`config.mk`:
```
export PLATFORM = ihp-sg13g2
export DESIGN_NAME = fft_frame_ctrl
export DESIGN_NICKNAME = d
export VERILOG_FILES = /design/src/rtl/fft_frame_ctrl.sv
export SDC_FILE = /design/constraint.sdc
export NUM_CORES = 1
export LEC_CHECK = 0
export BUFFER_PORTS_ARGS = -buffer_cell sg13g2_buf_2
export CORE_ASPECT_RATIO = 1.2
export CORE_MARGIN = 20
export CORE_UTILIZATION = 55
export DETAILED_ROUTE_END_ITERATION = 8
export PLACE_DENSITY = 0.82
export SETUP_SLACK_MARGIN = 0.05
export SLEW_MARGIN = 5
export SYNTH_ARGS = -nofsm -noshare
export SYNTH_HDL_FRONTEND = slang
export SYNTH_SLANG_ARGS = --single-unit
```
`constraint.sdc`:
```
create_clock -name clk -period 1.9 [get_ports clk]
set_input_delay 0.19 -clock clk [delete_from_list [all_inputs] [get_ports clk]]
set_output_delay 0.19 -clock clk [all_outputs]
set_load 0.01 [all_outputs]
```
`src/rtl/fft_frame_ctrl.sv`:
```
// fft_frame_ctrl: frame sequencer for the FFT datapath.
// Collects N ADC samples into the fft block, waits for the transform,
// kicks the SPI result transfer and waits for it to drain. Supports
// continuous (run) and one-shot (single) operation, a watchdog on both
// wait phases and a completed-frame counter.
module fft_frame_ctrl #(
    parameter int N       = 8,
    parameter int MSB     = 16,
    parameter int TIMEOUT = 4095
) (
    input  logic                 clk,
    input  logic                 rst,
    input  logic                 run,
    input  logic                 single,
    input  logic                 sample_valid,
    input  logic [MSB-1:0]       sample_in,
    output logic                 fft_insert,
    output logic [$clog2(N)-1:0] fft_addr,
    output logic [MSB-1:0]       fft_data,
    input  logic                 fft_finish,
    output logic                 spi_start,
    input  logic                 spi_done,
    output logic                 busy,
    output logic                 err_timeout,
    output logic [7:0]           frame_cnt
);

    localparam int AW = $clog2(N);
    localparam int WW = $clog2(TIMEOUT + 1);

    typedef enum logic [2:0] {
        IDLE,
        LOAD,
        WAIT_FFT,
        SEND,
        DRAIN
    } state_t;

    state_t          state;
    state_t          state_nxt;
    logic [AW-1:0]   idx;
    logic [WW-1:0]   wcnt;

    logic            start;
    logic            accept;
    logic            frame_done;
    logic            timeout_hit;
    logic            wd_expired;

    // Write-port stage registers; vld_p1 is the insert strobe travelling with addr/data
    logic            vld_p1;
    logic [AW-1:0]   addr_p1;
    logic [MSB-1:0]  data_p1;

    // Watchdog counter increment that sticks at all-ones instead of wrapping
    function automatic logic [WW-1:0] sat_inc(input logic [WW-1:0] v);
        logic [WW-1:0] r;
        if (v == {WW{1'b1}}) begin
            r = v;
        end else begin
            r = v + WW'(1);
        end
        return r;
    endfunction

    // State register
    always_ff @(posedge clk) begin
        if (rst) begin
            state <= IDLE;
        end else begin
            state <= state_nxt;
        end
    end

    // Next-state decode and per-cycle event flags
    always_comb begin
        state_nxt   = state;
        start       = 1'b0;
        accept      = 1'b0;
        frame_done  = 1'b0;
        timeout_hit = 1'b0;
        wd_expired  = (wcnt == WW'(TIMEOUT));
        case (state)
            IDLE: begin
                // run and single together still mean a single start
                if (run || single) begin
                    start     = 1'b1;
                    state_nxt = LOAD;
                end
            end
            LOAD: begin
                if (sample_valid) begin
                    accept = 1'b1;
                    if (idx == AW'(N - 1)) begin
                        state_nxt = WAIT_FFT;
                    end
                end
            end
            WAIT_FFT: begin
                // a finish arriving on the expiry cycle still counts
                if (fft_finish) begin
                    state_nxt = SEND;
                end else if (wd_expired) begin
                    timeout_hit = 1'b1;
                    state_nxt   = IDLE;
                end
            end
            SEND: begin
                state_nxt = DRAIN;
            end
            DRAIN: begin
                if (spi_done) begin
                    frame_done = 1'b1;
                    state_nxt  = run ? LOAD : IDLE;
                end else if (wd_expired) begin
                    timeout_hit = 1'b1;
                    state_nxt   = IDLE;
                end
            end
            default: begin
                state_nxt = IDLE;
            end
        endcase
    end

    // Sample index: cleared at frame start, wraps to 0 after the last sample
    always_ff @(posedge clk) begin
        if (rst) begin
            idx <= '0;
        end else if (start) begin
            idx <= '0;
        end else if (accept) begin
            idx <= idx + AW'(1);
        end
    end

    // Watchdog: restarts on every state change, counts while waiting
    always_ff @(posedge clk) begin
        if (rst) begin
            wcnt <= '0;
        end else if (state_nxt != state) begin
            wcnt <= '0;
        end else if (state == WAIT_FFT || state == DRAIN) begin
            wcnt <= sat_inc(wcnt);
        end
    end

    // ---- stage p1: registered write port into the fft block ----
    // Address/data hold their last value between strobes
    always_ff @(posedge clk) begin
        if (rst) begin
            vld_p1  <= 1'b0;
            addr_p1 <= '0;
            data_p1 <= '0;
        end else begin
            vld_p1 <= accept;
            if (accept) begin
                addr_p1 <= idx;
                data_p1 <= sample_in;
            end
        end
    end

    // Registered status/handshake outputs, derived from the upcoming state
    always_ff @(posedge clk) begin
        if (rst) begin
            spi_start   <= 1'b0;
            busy        <= 1'b0;
            err_timeout <= 1'b0;
            frame_cnt   <= 8'd0;
        end else begin
            spi_start <= (state_nxt == SEND);
            busy      <= (state_nxt != IDLE);
            if (start) begin
                err_timeout <= 1'b0;
            end else if (timeout_hit) begin
                err_timeout <= 1'b1;
            end
            if (frame_done) begin
                frame_cnt <= frame_cnt + 8'd1;
            end
        end
    end

    assign fft_insert = vld_p1;
    assign fft_addr   = addr_p1;
    assign fft_data   = data_p1;

endmodule

```
* After elaboration in Yosys (flattened, before gate mapping)
Cells that the tools add are included.
Storage, ports and cells: bits in registers 49, word-level logic and storage cells 47
Cells by class: add/sub/neg operators 3, equal/unequal tests 8, mux-type cells 18, bitwise logic cells 1, reductions and logical operators 7
Operators by type and width (count):
- two-way mux 3 bit | 6
- one-hot mux 3 bit (5 select lines) | 1
- adder 12 x 1 -> 12 bit (second input constant) | 1
- == test 12 bit (second input constant) | 1
- two-way mux 1 bit | 10
- == test 3 x 2 -> 1 bit (second input constant) | 3
- adder 8 x 1 -> 8 bit (second input constant) | 1
- == test 3 bit (second input constant) | 2
- OR reduction 2 bit | 2
- adder 3 x 1 -> 3 bit (second input constant) | 1
- == test 3 x 1 -> 1 bit (second input constant) | 1
- logical NOT 3 bit | 1
- != test 3 bit | 1
- nonzero test 3 bit | 1
- logical OR 1 bit | 2
- one-hot mux 1 bit (2 select lines) | 1
- AND reduction 2 bit | 1
- inverter 1 bit | 1

* Depth between registers and ports, before layout
Gate-level depths: netlist (run 1).
word-level depth 6, gate-level depth with buffers 7

* Least setup slack after synthesis (run 1)
OpenSTA, ideal clock, no wires.
kind reg-to-reg, start register wcnt[3], end register busy, library setup time 0.121 ns, data arrival time 0.952 ns, data required time 1.779 ns, slack 0.827 ns, cell stages (with the launch flop) 7, path buffers 1, period minus slack after synthesis 1.073 ns, cells stage by stage dfrbpq_1 > nand4_1 > or3_1 > buf_4 > nor4_2 > nor4_2 > or3_1
Between the ends: longest elaborated chain between the ends 5
RTL lines:
- start, declared | line 42 | logic [WW-1:0] wcnt;
- start signal, assigned | line 144 | wcnt <= sat_inc(wcnt);
- == test 12 bit (*) | line 82 | wd_expired = (wcnt == WW'(TIMEOUT));
- two-way mux 3 bit (*) | line 103, 115
- two-way mux 3 bit (on tied branches) | line 112, 101
- one-hot mux 3 bit (5 select lines) (*) | line 83 | case (state)
- nonzero test 3 bit (*) | line 173 | busy <= (state_nxt != IDLE);
- end signal, assigned | line 173
- end, declared | line 23 | output logic busy,
Mark *: on every way between the ends. The rest lies on a longest branch, timed or not. A chain may end at the register's enable or synchronous reset.

* Worst setup path in the final report (run 1)
start register state[0], end register data_p1[4] (netlist: fft_data[4])
Between the ends: longest elaborated chain between the ends 2
RTL lines:
- start, declared | line 39 | state_t state;
- start signal, assigned | line 71 | state <= state_nxt;
- == test 3 x 1 -> 1 bit | line 83
- two-way mux 1 bit | line 83
- end signal, assigned | line 159 | data_p1 <= sample_in;
- end, declared | line 53 | logic [MSB-1:0] data_p1;
No other way between the ends.

==> results of run 1 <==
[where the power goes]
| part | internal, mW | switching, mW | total, mW |
|---|---|---|---|
| logic | 0.0401 | 0.0624 | 0.103 |
| registers | 1.42 | 0.00692 | 1.42 |
| clock network | 0.186 | 0.231 | 0.417 |
[per-stage QoR]
| stage | total power [mW] | setup WS [ns] | hold slack [ns] | area, um^2 | utilization (%) |
|---|---|---|---|---|---|
| floorplan | 1.50 | 0.827 | 0.262 | 4680 | - |
| global placement | 1.54 | 0.573 | 0.272 | 5100 | 67.0 |
| detailed placement | 1.54 | 0.527 | 0.275 | 5100 | 67.0 |
| CTS | 1.95 | 0.503 | 0.115 | 5270 | 69.2 |
| global route | 2.00 | 0.360 | 0.104 | 5270 | 69.2 |
| finish | 1.94 | 0.494 | 0.124 | 5270 | 69.2 |
[metal layers]
layer / routed length (um) / share of wire (%) / up-vias
Metal5: 0 / 0 / -
Metal4: 103 / 1.4 / 0
Metal3: 2990 / 41 / 31
Metal2: 4150 / 57 / 820
Metal1: - / - / 1052
[path summary, 6_finish.rpt]
kind	from	endpoint	slack (ns)	cells after the start
worst max-delay path	state[0]	fft_data[4]	0.49	6
worst min-delay path	sample_in[15]	fft_data[15]	0.12	3
worst max register to register	state[0]	fft_data[4]	0.49	6
worst min register to register	wcnt[11]	wcnt[11]	0.29	2
[registers in the layout, summed over array words and instances (netlist names)]
register / count
busy: 1
err_timeout: 1
fft_addr: 3
fft_data: 16
fft_insert: 1
frame_cnt: 8
idx: 3
spi_start: 1
state: 3
wcnt: 12
[cells in the mapped netlist, types with 3 or more instances]
master    count  share of area, %
o21ai_1       3              0.63
nor2_1       24               4.0
xor2_1        8               2.7
nor2b_1       5               1.0
nand2_1      46               7.7
a21oi_1      29               6.1
nand4_1       5               1.3
buf_4         3               1.0
buf_1         6               1.0
inv_1         5              0.63
nand3_1       6               1.3
nor4_2        4               2.0
nand2b_1      5               1.0
buf_8         3               1.6
and2_1        7               1.5
or2_1         3              0.63
dfrbpq_1     49                55
xnor2_1       8               2.7
nor3_1        9               1.9
[logic make-up (layout without fill, tap and decap cells)]
kind of cell,Yosys count,after routing,synth area share (%)
flops,49,49,55.4
mux,1,1,0.419
other cells,1,49,0.168
buf+inv,19,90,4.69
xor+xnor,16,16,5.36
simple gates,127,127,26.3
compound gates,35,35,7.67
[layout make-up]
class	count	area (um^2)
clock buffers	9	131
inverters	5	27.2
clock inverters	7	38.1
fillers	403	2350
multi-input cells	179	1720
flip-flops and latches	49	2400
tie cells	49	356
repair buffers	69	601
[worst min-delay path: stages]
cell and delay, ns:
buf_2 0.06, nand2_1 0.03, a21oi_1 0.04
==> flow_summary.yaml, run 1 <==
placement:
  placed_cells: 351
  port_buffers: 53
  place_hpwl_mm: 5.80
  gp_congestion: 0.499
worst_setup_path:
  arrival_ns: 1.52
  cp_data_required_time_ns: 2.01
  critPathBufInv: 2
  cp-start-kind: "register"
  critPathMaxStageDelay_ns: 0.37
  crit_path_frequent_cell: "buf_2"
  crit_path_top_delay_cell: "nor3_1"
  cp_top_family: "simple AND/OR/NAND/NOR gates"
  cp-end-kind: "register"
  critPathKind: "register to register"
  critical_path_peak_fanout: 7
  crit_chain: "nand2b_1 -> nor3_1 -> buf_2 -> buf_2 -> nand2_1 -> a21oi_1"
drt:
  detail_route.vias_per_cell: 5.19
  dr.first_iter.drc_count: 94
  ant_nets: 0
  drt_pre_antenna_iters: 4
  drc: 0
  dr_total_vias: 1903
  wl_mm: 7.24
  routedWlPerCell_um: 19.7
global_route:
  grt_usage_pct: 6.20
  antenna_found_initial: 0
  grt_max_degree: 9
  metal4_usage_pct: 0
  metal3_usage_pct: 9.49
  top_usage_layer: "Metal2"
  grt-ovfl-total: 0
  metal2_usage_pct: 15.9
  grt_pass1_vias: 1879
  grt_pass1_wl_mm: 11.4
floorplanning:
  initial_utilization_pct: 56.8
  num_rows: 25
  tapCellCount: 0
  die_area_um2: 16600
  io_pins: 54
  core_area_um2: 7620
  die_w_um: 121
  chipHeight_um: 137
logic_synthesis:
  syn_area_um2: 4330
  synth.distinct_cells: 32
  ys_seq_area_share_pct: 55.4
  ys_ff_latch: 49
  synthCells: 248
  yosys_warnings: 1
  synth-main-ff-cell: "dfrbpq_1"
  synth_area_per_cell_um2: 17.5
flow_run:
  cap_violations: 0
clock_tree:
  cts_sinks: 49
  cts_buffer_depth: 2
  root_buffer: "buf_4"
  cts_tree: "built"
  worstSkewPairLatency_ns: 0.23
  cts.clk_slew.worst_paths_ns: 0.05
  numCtsBuffers: 9
  htreeDepth: 3
  postCtsSetupRepairBufs: 0
  holdBufCountCts: 0
  cts-resized-gates: 0
run_status:
  status: "completed"
sta:
  tightest_slew_ns: 0.412
  max_slew_margin_pct: 83.6
  drv_fanout: 0
  clock_skew_ns: 0.00533
  period_minus_slack_ns: 1.41
  rsz0062_at_grt: "no"
  slew_viol_final: 0
  clock.fmax_mhz: 711
  fin_crit_sh_pct: 74.0
  hold_viol: 0
  setup_viol: 0
  setup_tns_ns: 0
power_and_ir_drop:
  power_leakage_nw: 164
  powerDensity_nw_per_um2: 368
  ir_worst_vdd_v: 0.00719
worst_hold_path:
  hold_path_class: "primary input to register"
finish:
  drive_gt1_share_pct: 19.6
  antenna_cells: 0
  layout.nets: 385
  syn_to_final_growth_pct: 21.7
  final_cells: 367
  final_common_cell: "buf_2"
  final_cell_mix: "buf_2, dfrbpq_1, tiehi"
Note: power is estimated with default switching activity, not from simulation.
==> run 2: changes to the inputs <==
--- a/config.mk
+++ b/config.mk
@@ -8,9 +8,9 @@
 export BUFFER_PORTS_ARGS = -buffer_cell sg13g2_buf_2
 export CORE_ASPECT_RATIO = 1.2
 export CORE_MARGIN = 20
-export CORE_UTILIZATION = 55
+export CORE_UTILIZATION = 49
 export DETAILED_ROUTE_END_ITERATION = 8
-export PLACE_DENSITY = 0.82
+export PLACE_DENSITY = 0.77
 export SETUP_SLACK_MARGIN = 0.05
 export SLEW_MARGIN = 5
 export SYNTH_ARGS = -nofsm -noshare
==> constraint.sdc (replaced) <==
create_clock -name clk -period 1.2 [get_ports clk]
set_input_delay 0.12 -clock clk [delete_from_list [all_inputs] [get_ports clk]]
set_output_delay 0.12 -clock clk [all_outputs]
set_load 0.01 [all_outputs]
==> run 2 against run 1 <==
Cell count increased by 7.1%. Critical endpoint is now busy. Global-route usage barely moved. Clock-buffer cell count is the same. Critical path type unchanged. Sequential share of layout area is 2.3 points lower. Via count up 4.2%.
==> flow_summary.yaml, run 2 (synthesis gave the netlist of run 1 again) <==
finish:
  fillers: 444
  layout.nets: 411
  final_cell_mix: "buf_2, tiehi, nand2_1"
  antenna_cells: 0
  largest_register_ffs: 16
  final_area_um2: 5600
  syn_to_final_growth_pct: 29.4
  drive_gt1_share_pct: 25.7
  final_common_cell: "buf_2"
clock_tree:
  cts.clk_slew.worst_paths_ns: 0.05
  root_buffer: "buf_4"
  cts_sinks: 49
  htreeDepth: 3
  numCtsBuffers: 9
  cts_tree: "built"
  worstSkewPairLatency_ns: 0.23
  cts_buffer_depth: 2
sta:
  setup_viol: 0
  hold_ws_ns: 0.0550
  fin_crit_sh_pct: 95.9
  clock.fmax_mhz: 869
  rsz0062_at_grt: "yes"
  hold_viol: 0
  drv_fanout: 0
  tightest_slew_ns: 0.297
  max_slew_margin_pct: 88.2
  slew_viol_final: 0
  period_minus_slack_ns: 1.15
  clock_skew_ns: 0.00646
drt:
  routedWlPerCell_um: 20.1
  ant_nets: 0
  dr.first_iter.drc_count: 96
  dr_total_vias: 1982
  drt_pre_antenna_iters: 4
  drc: 0
  detail_route.vias_per_cell: 5.04
  wl_mm: 7.89
floorplanning:
  die_area_um2: 18000
  core_area_um2: 8400
  io_pins: 54
  tapCellCount: 0
  die_w_um: 126
  num_rows: 26
  initial_utilization_pct: 51.6
  chipHeight_um: 143
power_and_ir_drop:
  powerDensity_nw_per_um2: 552
  total_power_mw: 3.09
  power_leakage_nw: 196
  ir_worst_vdd_v: 0.00457
placement:
  place_area_um2: 5180
  port_buffers: 53
  gp_congestion: 0.499
  place_hpwl_mm: 6.21
global_route:
  antenna_found_initial: 0
  grt_pass1_vias: 2016
  grt_usage_pct: 6.17
  grt_pass1_wl_mm: 12.2
  grt-ovfl-total: 0
  grt_max_degree: 9
worst_hold_path:
  hold_path_class: "primary input to register"
worst_setup_path:
  crit_path_top_delay_cell: "dfrbpq_2"
  crit_chain: "nand4_1 -> buf_4 -> or3_2 -> nor4_2 -> nor4_2 -> or3_1"
  critical_path_peak_fanout: 4
  critPathKind: "register to register"
  cp_data_required_time_ns: 1.31
  critPathMaxStageDelay_ns: 0.20
  cp-end-kind: "register"
  reg2reg_slack_ns: 0.05
  arrival_ns: 1.26
  crit_path_frequent_cell: "nor4_2"
  cp-start-kind: "register"
run_status:
  status: "completed"
flow_run:
  cap_violations: 0
-- run 2: cell count changes in the layout (fill, tap and decap cells not counted), moves of 2 or more --
cell	delta
nor3_1	-2
nor2_2	+5
dfrbpq_1	-11
buf_1	+18
buf_4	+3
dfrbpq_2	+11
nor3_2	+2
buf_2	+3
nor2_1	-5
-- run 2: layer usage --
metal | vias to the layer above | share of wire (%) | wire [um] | global-route usage (%)
Metal2 | 854 | 59 | 4660 | 17.1
Metal4 | 0 | 1.5 | 115 | 0
Metal3 | 24 | 39 | 3110 | 8.73
Metal1 | 1104 | - | - | -
Metal5 | - | 0 | 0 | 0
-- run 2: per-stage QoR --
step                      std cells   TNS [ns]  utilization [%]  setup WS, ns
after floorplan                 296          0                -         0.127
after global placement          362          0             61.7        0.0721
after detailed placement        362    -0.0213             61.7       -0.0213
after CTS                       380          0             64.1        0.0218
after global routing            393  -0.000839             66.7     -0.000839
final                           393          0             66.7        0.0487
-- run 2: report_power, final --
group          internal (mW)  switching [mW]
logic                 0.0834           0.104
clock network          0.294           0.355
registers               2.24          0.0118
-- run 2: final cells by class --
type	count	area (um^2)	share of cell area, %
Clock inverter	7	38.1	0.680
Multi-Input combinational cell	179	1760	31.4
Tie cell	49	356	6.35
Inverter	5	27.2	0.486
Clock buffer	9	131	2.33
Timing Repair Buffer	95	871	15.5
Sequential cell	49	2420	43.2
-- run 2: critical path, delay by kind of cell (launching register included) --
family        cells  cell delay [ns]
simple gates      5             0.73
buf+inv           1             0.11
flops             1             0.20
-- run 2: timing repair --
action,CTS,global route
pin swaps,3,19
setup endpoints to repair,24,35
setup buffers,2,13
resized for setup,2,29
hold buffers,0,0
-- run 2: worst paths after layout --
check | startpoint | end | cells past startpoint
max | wcnt[3] | busy | 6
min | sample_in[4] | fft_data[4] | 3
max reg2reg | wcnt[3] | busy | 6
min reg2reg | err_timeout | err_timeout | 2
